### src/rtl/pipe_pkg.sv
// pipe_pkg: shared state encoding, width defaults and MEM/WB bubble for the memory stage
package pipe_pkg;
  localparam int DW_DEF = 32;
  localparam int RW_DEF = 5;
  typedef enum logic {IDLE = 1'b0, WAIT = 1'b1} state_t;
  typedef struct packed {
    logic regwr;
    logic memtoreg;
  } wb_ctrl_t;
  localparam wb_ctrl_t BUBBLE = '{regwr: 1'b0, memtoreg: 1'b0};
endpackage

### src/rtl/dmem_handshake.sv
// dmem_handshake: req/ack data-memory FSM with timeout counter and registered request lines
module dmem_handshake
  import pipe_pkg::*;
#(
  parameter int DW      = DW_DEF,
  parameter int TIMEOUT = 16
) (
  input  logic          CLK,
  input  logic          Resetn,
  input  logic          mem_op,
  input  logic          we,
  input  logic [DW-1:0] addr,
  input  logic [DW-1:0] wdata,
  input  logic [DW-1:0] dmem_rdata,
  input  logic          dmem_ack,
  output logic          stall,
  output logic          done,
  output logic [DW-1:0] rdata,
  output logic          err_timeout,
  output logic          dmem_req,
  output logic          dmem_we,
  output logic [DW-1:0] dmem_addr,
  output logic [DW-1:0] dmem_wdata
);
  localparam int CW = $clog2(TIMEOUT);
  state_t state;
  logic [CW-1:0] cnt;
  logic start, expire;
  assign start  = state == IDLE && mem_op && addr[1:0] == 2'b00;
  assign done   = state == WAIT && dmem_ack;
  assign expire = state == WAIT && !dmem_ack && cnt == CW'(TIMEOUT - 1);
  // the ack cycle and the abandoning cycle both let upstream advance
  assign stall  = start || (state == WAIT && !dmem_ack && !expire);
  assign rdata  = dmem_rdata;
  // issue on an aligned request, hold lines while waiting, drop on ack or timeout
  always_ff @(negedge CLK or negedge Resetn)
    if (!Resetn) begin
      state       <= IDLE;
      cnt         <= '0;
      dmem_req    <= 1'b0;
      dmem_we     <= 1'b0;
      dmem_addr   <= '0;
      dmem_wdata  <= '0;
      err_timeout <= 1'b0;
    end else if (start) begin
      state      <= WAIT;
      cnt        <= '0;
      dmem_req   <= 1'b1;
      dmem_we    <= we;
      dmem_addr  <= addr;
      dmem_wdata <= wdata;
    end else if (done || expire) begin
      state    <= IDLE;
      dmem_req <= 1'b0;
      if (expire) err_timeout <= 1'b1;
    end else if (state == WAIT) begin
      cnt <= cnt + 1'b1;
    end
endmodule

### src/rtl/mem_wb_stage.sv
// mem_wb_stage: memory-access stage with data-memory handshake, PC select and MEM/WB register
module mem_wb_stage
  import pipe_pkg::*;
#(
  parameter int DW      = DW_DEF,
  parameter int RW      = RW_DEF,
  parameter int TIMEOUT = 16
) (
  input  logic          CLK,
  input  logic          Resetn,
  input  logic          MemWr,
  input  logic          MemtoReg,
  input  logic          Regwr,
  input  logic          Branch,
  input  logic          Jump,
  input  logic          zero,
  input  logic [DW-1:0] Target,
  input  logic [DW-1:0] ALUout,
  input  logic [DW-1:0] busB,
  input  logic [RW-1:0] Rd,
  output logic          PCsrc,
  output logic [DW-1:0] PC_target,
  output logic          stall,
  output logic          dmem_req,
  output logic          dmem_we,
  output logic [DW-1:0] dmem_addr,
  output logic [DW-1:0] dmem_wdata,
  input  logic [DW-1:0] dmem_rdata,
  input  logic          dmem_ack,
  output logic          Regwr_wb,
  output logic          MemtoReg_wb,
  output logic [DW-1:0] ALUout_wb,
  output logic [DW-1:0] MemData_wb,
  output logic [RW-1:0] Rd_wb,
  output logic          err_align,
  output logic          err_timeout
);
  logic mem_op, done, keep;
  logic [DW-1:0] rdata;
  wb_ctrl_t ctrl_nxt;
  assign mem_op    = MemWr | MemtoReg;
  assign keep      = done || !mem_op;
  assign PCsrc     = Jump | (Branch & zero);
  assign PC_target = Target;
  dmem_handshake #(.DW(DW), .TIMEOUT(TIMEOUT)) u_hs (
    .CLK        (CLK),
    .Resetn     (Resetn),
    .mem_op     (mem_op),
    .we         (MemWr),
    .addr       (ALUout),
    .wdata      (busB),
    .dmem_rdata (dmem_rdata),
    .dmem_ack   (dmem_ack),
    .stall      (stall),
    .done       (done),
    .rdata      (rdata),
    .err_timeout(err_timeout),
    .dmem_req   (dmem_req),
    .dmem_we    (dmem_we),
    .dmem_addr  (dmem_addr),
    .dmem_wdata (dmem_wdata)
  );
  // completed accesses and non-memory ops write back; a store never writes the register file
  always_comb ctrl_nxt = done    ? wb_ctrl_t'{regwr: Regwr & ~MemWr, memtoreg: MemtoReg}
                       : !mem_op ? wb_ctrl_t'{regwr: Regwr, memtoreg: MemtoReg}
                       : BUBBLE;
  // MEM/WB register; anything stalled, misaligned or abandoned becomes a zeroed bubble
  always_ff @(negedge CLK or negedge Resetn)
    if (!Resetn) begin
      Regwr_wb    <= 1'b0;
      MemtoReg_wb <= 1'b0;
      ALUout_wb   <= '0;
      MemData_wb  <= '0;
      Rd_wb       <= '0;
      err_align   <= 1'b0;
    end else begin
      Regwr_wb    <= ctrl_nxt.regwr;
      MemtoReg_wb <= ctrl_nxt.memtoreg;
      ALUout_wb   <= keep ? ALUout : '0;
      MemData_wb  <= (done && !MemWr) ? rdata : '0;
      Rd_wb       <= keep ? Rd : '0;
      err_align   <= mem_op && ALUout[1:0] != 2'b00;
    end
endmodule
### config.mk
export PLATFORM = ihp-sg13g2
export DESIGN_NAME = mem_wb_stage
export DESIGN_NICKNAME = d
export VERILOG_FILES = /design/src/rtl/pipe_pkg.sv /design/src/rtl/dmem_handshake.sv /design/src/rtl/mem_wb_stage.sv
export SDC_FILE = /design/constraint.sdc
export NUM_CORES = 1
export LEC_CHECK = 0
export BUFFER_PORTS_ARGS = -buffer_cell sg13g2_buf_4
export CELL_PAD_IN_SITES_DETAIL_PLACEMENT = 1
export CELL_PAD_IN_SITES_GLOBAL_PLACEMENT = 2
export CORE_MARGIN = 20
export CORE_UTILIZATION = 31
export CTS_BUF_LIST = sg13g2_buf_8
export CTS_CLUSTER_DIAMETER = 30
export DETAILED_ROUTE_END_ITERATION = 10
export PLACE_DENSITY = 0.79
export SYNTH_ARGS = -nofsm -noshare
export SYNTH_HDL_FRONTEND = slang
export SYNTH_SLANG_ARGS = --single-unit
### constraint.sdc
create_clock -name CLK -period 1.2 [get_ports CLK]
set_input_delay 0.12 -clock CLK [delete_from_list [all_inputs] [get_ports CLK]]
set_output_delay 0.12 -clock CLK [all_outputs]
set_load 0.01 [all_outputs]
==> metrics.yaml, run 1 <==
finish:
  area_delta_synth_final_pct: 91.56
  stdcell_count: 931
  drive_gt1_share_pct: 53.28
  post-route-util_pct: 60.48
  diodes: 0
  fin_nets: 1060
clocking:
  cts-root-buf: "buf_8"
  postCtsHoldBufs: 0
  htree_levels: 5
  cts_tree: "built"
  clkLatencyLatePin_ns: 0.37
  cts_sinks: 143
  numCtsBuffers: 49
  clkTransAtPathRegs_ns: 0.02
  clock_tree.buffer_depth: 3
critical_path:
  required_ns: 1.08
  worstPathCellList: "nor4_2 > buf_8 > buf_16 > nor2_2 > nor2_2 > buf_8"
  critPathArrivalTime_ns: 1.67
  cp-start-kind: "register"
  endpoint_kind: "primary output"
  path_class: "register to primary output"
  cp_slowest_cell: "dfrbpq_2"
  path_max_fanout: 2
  cp_slowest_stage_delay_ns: 0.18
  reg2reg_slack_ns: 0.08
pwr:
  ir_drop_mv: 14.64
  leakagePower_nw: 907.2
  power_per_cell_area_nw_per_um2: 890.1
  power_mw: 16.49
die:
  start_util_pct: 31.57
  die_w_um: 216.6
  num_rows: 46
  nWellTaps: 0
  pin_count: 315
  core_sq_um: 30630
  die_area_sq_um: 46930
  fp.dieH_um: 216.6
yosys:
  synthCells: 361
  synthesis.nets: 503
  synth-compound-area-share_pct: 0.9193
  yosys.area.top_type: "dfrbpq_1"
  synth_seq_cells: 143
  synth_cell_type_count: 24
  syn_area_per_cell_sq_um: 26.79
  ys_top_cells_by_area: "dfrbpq_1 (72%), mux2_1 (10%), nor2b_1 (3.9%), and2_1 (3.1%), buf_1 (2.6%)"
  yosys-top-cells-count: "dfrbpq_1 (143), mux2_1 (55), nor2b_1 (42), buf_1 (35), and2_1 (33)"
  synthSimpleGateAreaFrac_pct: 8.987
  synth_xor_area_share_pct: 0
  synth_seq_area_share_pct: 72.44
  synth_most_common_cell: "dfrbpq_1"
  synth_mux_area_share_pct: 11.97
  yosysWarningCount: 1
  synth_top_cell_area_share_pct: 72.44
  synth_area_sq_um: 9671
  synth_ff_type: "dfrbpq_1"
  synth_comb_area_leader: "multiplexers"
worst_hold_path:
  hp-class: "input pin to primary output"
timing:
  tns_ns: -25.68
  finalSetupViolations: 207
  slew_viol_final: 0
  fin_ws_ns: -0.5940
  fin_skew_ns: 0.03828
  drv_fanout: 1
  hold_viol_final: 0
  rsz0062_at_grt: "yes"
  max_slew_margin_pct: 90.77
  worst_pin_slew_ns: 0.2314
detailed_routing:
  drtIter0Drc: 159
  wl_per_cell_um: 34.09
  wl_metal4_um: 358
  vias: 4653
  first_pass_iters: 4
  drc: 0
  antenna_left: 0
  wl_metal3_mm: 11.97
  metal2_length_mm: 19.41
  dr.max_layer_used: "Metal4"
  finalWirelength_mm: 31.74
  avgViaCountPerCell: 4.998
global_route:
  grt_usage_pct: 8.744
  grt_pass1_vias: 5202
  overflow: 0
  antenna_found_initial: 0
  grt_start_max_net_pins: 17
  grt_pass1_wl_mm: 44.94
run:
  drv_cap: 0
placed_design:
  dp_hpwl_mm: 20.85
  placed_cells: 642
  gp_congestion: 0.5940
  pre_cts_slack_ns: -0.4363
  port_buffers: 250
run_status:
  outcome: "finished with violations"
  violations: "max-fanout violations, negative setup slack"
-- where the power goes --
part | switching (mW) | internal, mW | total, mW
registers | 0.334 | 7.40 | 7.73
clock network | 2.49 | 3.41 | 5.90
logic | 0.854 | 2.01 | 2.86
-- cells by family (layout without fill, tap and decap cells) --
group / Yosys count / after routing
buffers and inverters: 52 / 622
flip-flops: 143 / 143
multiplexers: 63 / 63
AND/OR/NAND/NOR: 94 / 94
AO/OA/AOI/OAI: 9 / 9
-- final cells by class --
class	count	area (sq um)
Clock buffer	49	1156
Clock inverter	158	860.0
Fill cell	1765	12110
Inverter	4	21.77
Multi-Input combinational cell	166	2134
Sequential cell	143	7221
Timing Repair Buffer	411	7132
-- what timing repair did --
action	4_1_cts	5_1_grt
setup endpoints to repair	188	213
setup buffers	84	26
hold endpoints to repair	0	0
gates resized for setup	265	53
pin swaps	5	0
-- state kept, by name, summed over array words and instances (netlist names) --
signal,count
u_hs.dmem_we,1
ALUout_wb,32
u_hs.dmem_addr,32
u_hs.err_timeout,1
u_hs.cnt,4
err_align,1
MemtoReg_wb,1
MemData_wb,32
u_hs.dmem_req,1
u_hs.dmem_wdata,32
Rd_wb,5
Regwr_wb,1
-- per-stage QoR --
| stage | hold slack [ns] | area (sq um) |
|---|---|---|
| after floorplan | 0.2808 | 9778 |
| final | 0.2400 | 18530 |
| after global placement | 0.2400 | 13940 |
| after CTS | 0.2400 | 18230 |
| after detailed placement | 0.2400 | 13950 |
| after global routing | 0.2401 | 18530 |
-- metal layers --
metal / vias up / global-route usage (%)
Metal1: 2403 / -
Metal3: 60 / 12.05
Metal5: - / 0
Metal2: 2190 / 24.21
Metal4: 0 / 0.1401
-- cell usage in the layout, fill, tap and decap left out, types with 15 or more instances in the layout --
master / Yosys / final
dfrbpq_2: 0 / 119
buf_2: 4 / 15
mux2_1: 55 / 55
buf_1: 35 / 98
buf_16: 2 / 15
dfrbpq_1: 143 / 24
inv_1: 5 / 162
nor2b_1: 42 / 41
and2_1: 33 / 33
buf_4: 0 / 118
buf_8: 6 / 214
-- critical path: cells and delay by family, from the launching register on --
kind / cells / cell delay [ns]
flops: 1 / 0.18
buf+inv: 3 / 0.29
simple gates: 3 / 0.28
-- path summary, 6_finish.rpt --
| path | start | end | depth (start not counted) |
|---|---|---|---|
| setup / recovery | u_hs.dmem_req | stall | 6 |
| hold / removal | Target[18] | PC_target[18] | 0 |
| setup reg to reg | u_hs.dmem_req | u_hs.dmem_wdata[5] | 7 |
| hold reg to reg | u_hs.err_timeout | u_hs.err_timeout | 2 |
| max in group asynchronous | Resetn | u_hs.dmem_addr[12] | 4 |
| min in group asynchronous | Resetn | u_hs.dmem_wdata[4] | 2 |
No activity file was read; power rests on OpenSTA's default activity.
==> run 2: changes to the inputs <==
Settings changed: REMOVE_ABC_BUFFERS set to 1.
==> metrics.yaml, run 2 (synthesis results as in run 1) <==
pwr:
  net-switching-power_mw: 3.688  # was 3.679 mW
  seqPwrFrac_pct: 47.0  # was 46.9%
  power_per_cell_area_nw_per_um2: 904.0  # was 890.1 nW/um^2
  pwr-share-comb_pct: 16.9  # was 17.4%
  leakagePower_nw: 921.0  # was 907.2 nW
  power_mw: 16.42  # was 16.49 mW
  ir_drop_mv: 10.13  # was 14.64 mV
  clkPwrFrac_pct: 36.1  # was 35.8%
  sw_frac_of_total_pct: 22.45  # was 22.31%
  power.internal_mw: 12.74  # was 12.81 mW
die:
  pin_count: 315  # unchanged
  die_area_sq_um: 46930  # unchanged
  start_util_pct: 31.57  # unchanged
  die_w_um: 216.6  # unchanged
  num_rows: 46  # unchanged
  nWellTaps: 0  # unchanged
  core_sq_um: 30630  # unchanged
  fp.dieH_um: 216.6  # unchanged
timing:
  fin_ws_ns: -0.5825  # was -0.5940 ns
  slew_viol_final: 0  # unchanged
  drv_fanout: 1  # unchanged
  max_slew_margin_pct: 91.69  # was 90.77%
  rsz0062_at_grt: "yes"  # unchanged
  fin_skew_ns: 0.02843  # was 0.03828 ns
  hold-worst-slack_ns: 0.2402  # was 0.2400 ns
  worst_pin_slew_ns: 0.2084  # was 0.2314 ns
  finalSetupViolations: 207  # unchanged
  hold_viol_final: 0  # unchanged
global_route:
  antenna_found_initial: 0  # unchanged
  overflow: 0  # unchanged
  grt_start_max_net_pins: 17  # unchanged
  grt_pass1_vias: 5163  # was 5202
  grt_usage_pct: 9.245  # was 8.744%
  grt_pass1_wl_mm: 46.74  # was 44.94 mm
clocking:
  postCtsHoldBufs: 0  # unchanged
  clkTransAtPathRegs_ns: 0.03  # was 0.02 ns
  clock_tree.buffer_depth: 3  # unchanged
  clkLatencyLatePin_ns: 0.37  # about the same
  htree_levels: 5  # unchanged
  numCtsBuffers: 49  # unchanged
  cts_tree: "built"  # unchanged
  cts_sinks: 143  # unchanged
  cts-root-buf: "buf_8"  # unchanged
critical_path:
  path_class: "register to primary output"  # unchanged
  cp_slowest_cell: "dfrbpq_2"  # unchanged
  critPathArrivalTime_ns: 1.66  # was 1.67 ns
  reg2reg_slack_ns: 0.10  # was 0.08 ns
  endpoint_kind: "primary output"  # unchanged
  path_max_fanout: 2  # unchanged
  worstPathCellList: "nor4_2 > buf_8 > buf_16 > nor2_2 > nor2_2 > buf_8"  # unchanged
  cp_top_family: "buffers and inverters"  # unchanged
  cp_slowest_stage_delay_ns: 0.19  # was 0.18 ns
  cp-start-kind: "register"  # unchanged
  cp.buffers_inverters: 3  # unchanged
  crit_cells: 6  # unchanged
  ff2ff_path_depth: 7  # unchanged
  required_ns: 1.08  # about the same
run:
  drv_cap: 0  # unchanged
finish:
  area_delta_synth_final_pct: 87.88  # was 91.56%
  num-fill-cells: 1789  # was 1765
  drive_gt1_share_pct: 52.65  # was 53.28%
  final_common_cell: "buf_8"  # unchanged
  final_cell_mix: "buf_8 (205), inv_1 (162), buf_4 (124), dfrbpq_2 (107), buf_1 (79)"  # was buf_8 (214), inv_1 (162), dfrbpq_2 (119), buf_4 (118), buf_1 (98)
  seqCellArea_sq_um: 7200  # was 7221 sq um
  multi_input_area_sq_um: 2126  # was 2134 sq um
  fin_nets: 1035  # was 1060
  diodes: 0  # unchanged
placed_design:
  port_buffers: 250  # unchanged
  dp_hpwl_mm: 21.28  # was 20.85 mm
  gp_congestion: 0.6209  # was 0.5940
detailed_routing:
  antenna_left: 0  # unchanged
  finalWirelength_mm: 32.53  # was 31.74 mm
  drtIter0Drc: 207  # was 159
  drc: 0  # unchanged
  avgViaCountPerCell: 4.991  # was 4.998
  first_pass_iters: 4  # unchanged
  wl_per_cell_um: 35.91  # was 34.09 um
  vias: 4522  # was 4653
worst_hold_path:
  holdPathStages: 0  # unchanged
  hp-class: "input pin to primary output"  # unchanged
run_status:
  violations: "max-fanout violations, negative setup slack"  # unchanged
  outcome: "finished with violations"  # unchanged
[run 2: cell count changes in the layout (fill, tap and decap cells not counted), sizes merged]
cell	delta
buf	-25
[run 2: final timing paths]
check | endpoint | start
max in group asynchronous | u_hs.dmem_addr[4] | Resetn
worst min register to register | u_hs.err_timeout | u_hs.err_timeout
worst max-delay path | stall | u_hs.dmem_req
min in group asynchronous | u_hs.dmem_addr[25] | Resetn
worst max register to register | u_hs.dmem_wdata[2] | u_hs.dmem_req
worst min-delay path | PC_target[15] | Target[15]
[run 2: layout make-up]
| cell class | instances | area share, % |
|---|---|---|
| sequential | 143 | 39.62 |
| timing repair buffer | 386 | 37.46 |
| multi-input combinational | 166 | 11.70 |
| clock buffer | 49 | 6.361 |
| clock inverter | 158 | 4.733 |
| inverter | 4 | 0.1198 |
[run 2: metrics by stage]
stage	std cells	area (sq um)	setup WS, ns	TNS, ns	util (%)
after floorplan	314	9148	-2.315	-178.48	-
after global placement	645	14150	-0.3732	-35.29	46.19
after detailed placement	645	14150	-0.4030	-37.83	46.19
after CTS	901	17750	-0.5976	-38.78	57.95
after global routing	906	18170	-0.6836	-35.40	59.32
final	906	18170	-0.5825	-26.77	59.32
[run 2: worst reg2reg max path: cells and delay by family, from the launching register on]
kind / cells / stage delay, ns
muxes: 1 / 0.17
buffers and inverters: 5 / 0.47
DFF: 1 / 0.19
and+or+nand+nor: 1 / 0.15
[run 2: metal layers]
layer   wire, um  global-route usage [%]
Metal2     18800                   24.16
Metal3     13590                   13.97
Metal4       120                       0
Metal5        29                       0
[run 2: power by group through the flow]
stage	registers, mW	clock network, mW	logic, mW
floorplan	7.59	0.512	0.483
global placement	7.52	0.512	1.91
detailed placement	7.53	0.512	1.95
CTS	7.69	5.82	2.68
global route	7.76	6.44	2.92
finish	7.72	5.93	2.77
[run 2: timing repair]
action,in CTS,in global routing
setup buffers,51,5
endpoints found under the hold margin,0,0
endpoints found under the setup margin,160,208
gates resized for setup,211,46
pin swaps,4,0
==> run 3: changes to the inputs <==
Settings changed: GPL_TIMING_DRIVEN set to 0, SLEW_MARGIN set to 20.
==> metrics.yaml, run 3 (synthesis results as in run 1) <==
critical_path:
  cp_slowest_cell: "dfrbpq_2"  # unchanged
  cp-start-kind: "register"  # unchanged
  path_max_fanout: 3  # was 2
  required_ns: 1.08  # about the same
  path_class: "register to primary output"  # unchanged
  cp_slowest_stage_delay_ns: 0.19  # about the same
  cp.buffers_inverters: 3  # unchanged
  reg2reg_slack_ns: 0.04  # was 0.10 ns
  cp_top_family: "buffers and inverters"  # unchanged
  crit_cells: 6  # unchanged
  critPathArrivalTime_ns: 1.65  # was 1.66 ns
  endpoint_kind: "primary output"  # unchanged
  worstPathCellList: "nor4_2 > buf_2 > buf_8 > nor2_2 > nor2_2 > buf_4"  # was nor4_2 > buf_8 > buf_16 > nor2_2 > nor2_2 > buf_8
  ff2ff_path_depth: 9  # was 7
  cpMostUsedCell: "nor2_2"
die:
  nWellTaps: 0  # unchanged
  num_rows: 46  # unchanged
  fp.dieH_um: 216.6  # unchanged
  start_util_pct: 31.57  # unchanged
  die_w_um: 216.6  # unchanged
  core_sq_um: 30630  # unchanged
  die_area_sq_um: 46930  # unchanged
  pin_count: 315  # unchanged
timing:
  rsz0062_at_grt: "yes"  # unchanged
  worst_pin_slew_ns: 0.2476  # was 0.2084 ns
  hold_viol_final: 0  # unchanged
  drv_fanout: 1  # unchanged
  fin_ws_ns: -0.5689  # was -0.5825 ns
  fin_skew_ns: 0.02526  # was 0.02843 ns
  slew_viol_final: 0  # unchanged
  max_slew_margin_pct: 90.13  # was 91.69%
  finalSetupViolations: 207  # unchanged
pwr:
  seqPwrFrac_pct: 47.5  # was 47.0%
  power_per_cell_area_nw_per_um2: 914.8  # was 904.0 nW/um^2
  power_mw: 16.28  # was 16.42 mW
  sw_frac_of_total_pct: 21.99  # was 22.45%
  ir_drop_mv: 9.940  # was 10.13 mV
  net-switching-power_mw: 3.580  # was 3.688 mW
  clkPwrFrac_pct: 35.9  # was 36.1%
  pwr-share-comb_pct: 16.6  # was 16.9%
  leakagePower_nw: 937.7  # was 921.0 nW
  power.internal_mw: 12.70  # was 12.74 mW
clocking:
  htree_levels: 5  # unchanged
  cts_sinks: 143  # unchanged
  clock_tree.buffer_depth: 3  # unchanged
  cts-root-buf: "buf_8"  # unchanged
  cts_tree: "built"  # unchanged
  clkLatencyLatePin_ns: 0.36  # was 0.37 ns
  postCtsHoldBufs: 0  # unchanged
  numCtsBuffers: 49  # unchanged
  clkTransAtPathRegs_ns: 0.02  # was 0.03 ns
run_status:
  violations: "max-fanout violations, negative setup slack"  # unchanged
  outcome: "finished with violations"  # unchanged
worst_hold_path:
  hp-class: "input pin to primary output"  # unchanged
  holdPathStages: 0  # unchanged
placed_design:
  placed_cells: 613  # was 645
  pre_cts_slack_ns: -1.029  # was -0.4030 ns
  gp_congestion: 0.6156  # was 0.6209
  post_dp_cell_area_sq_um: 13130  # was 14150 sq um
  port_buffers: 250  # unchanged
  dp_hpwl_mm: 21.37  # was 21.28 mm
finish:
  stdcell_area_sq_um: 17800  # was 18170 sq um
  fin_nets: 1036  # was 1035
  stdcell_count: 907  # was 906
  drive_gt1_share_pct: 52.48  # was 52.65%
  num-fill-cells: 1796  # was 1789
  area_delta_synth_final_pct: 84.03  # was 87.88%
  final_common_cell: "buf_8"  # unchanged
  post-route-util_pct: 58.10  # was 59.32%
  final_cell_mix: "buf_8 (198), inv_1 (162), buf_4 (119), dfrbpq_2 (112), buf_1 (90)"  # was buf_8 (205), inv_1 (162), buf_4 (124), dfrbpq_2 (107), buf_1 (79)
  diodes: 0  # unchanged
global_route:
  grt_start_max_net_pins: 17  # unchanged
  overflow: 0  # unchanged
  grt_pass1_vias: 5030  # was 5163
  grt_usage_pct: 8.861  # was 9.245%
  grt_pass1_wl_mm: 45.11  # was 46.74 mm
  antenna_found_initial: 0  # unchanged
detailed_routing:
  wl_per_cell_um: 35.50  # was 35.91 um
  first_pass_iters: 4  # unchanged
  drtIter0Drc: 169  # was 207
  vias: 4528  # was 4522
  drc: 0  # unchanged
  avgViaCountPerCell: 4.992  # was 4.991
  finalWirelength_mm: 32.20  # was 32.53 mm
  antenna_left: 0  # unchanged
run:
  drv_cap: 0  # unchanged
-- run 3: layout make-up --
type | count | area, sq um | share of cell area (%)
timing repair buffer | 387 | 6412 | 36.03
sequential | 143 | 7209 | 40.50
multi-input combinational | 166 | 2139 | 12.02
inverter | 4 | 21.77 | 0.1223
clock inverter | 158 | 860.0 | 4.832
clock buffer | 49 | 1156 | 6.494
-- run 3: worst reg2reg max path: stages (launching register included) --
cell and delay [ns]:
dfrbpq_2 0.19, nor4_2 0.12, buf_2 0.12, buf_8 0.08, buf_8 0.06, buf_8 0.06
buf_16 0.07, buf_16 0.08, buf_16 0.07, mux2_2 0.17
-- run 3: routing by layer --
metal	part of all wire (%)	global-route usage [%]	wire length (um)	up-vias
Metal1	-	-	-	2363
Metal2	57	22.46	18410	2136
Metal3	42	13.92	13580	27
Metal4	0.56	0	180	2
Metal5	0.090	0	29	-
-- run 3: power by group through the flow --
stage	Clock (mW)	Combinational (mW)	Sequential (mW)
after floorplan	0.512	0.483	7.59
after global placement	0.512	1.77	7.51
after detailed placement	0.512	1.75	7.53
after CTS	5.72	2.55	7.70
after global routing	6.38	2.88	7.77
final	5.84	2.71	7.73
-- run 3: timing repair --
action / CTS / global route
pin swaps: 4 / 2
gates resized for setup: 273 / 76
endpoints found under the setup margin: 388 / 251
setup buffers: 59 / 32
hold endpoints to repair: 0 / 0
-- run 3: final timing paths --
kind / to / start
min in group asynchronous: u_hs.dmem_wdata[7] / Resetn
max in group asynchronous: ALUout_wb[3] / Resetn
hold / removal: PC_target[15] / Target[15]
setup / recovery: stall / u_hs.dmem_req
setup reg to reg: u_hs.dmem_wdata[5] / u_hs.dmem_req
hold reg to reg: u_hs.dmem_addr[1] / u_hs.dmem_addr[1]
-- run 3: metrics by stage --
| step | hold slack (ns) | TNS [ns] |
|---|---|---|
| finish | 0.2402 | -25.28 |
| global route | 0.2406 | -34.41 |
| CTS | 0.2406 | -34.09 |
| detailed placement | 0.2406 | -150.75 |
| global placement | 0.2406 | -400.75 |
| floorplan | 0.2400 | -178.48 |
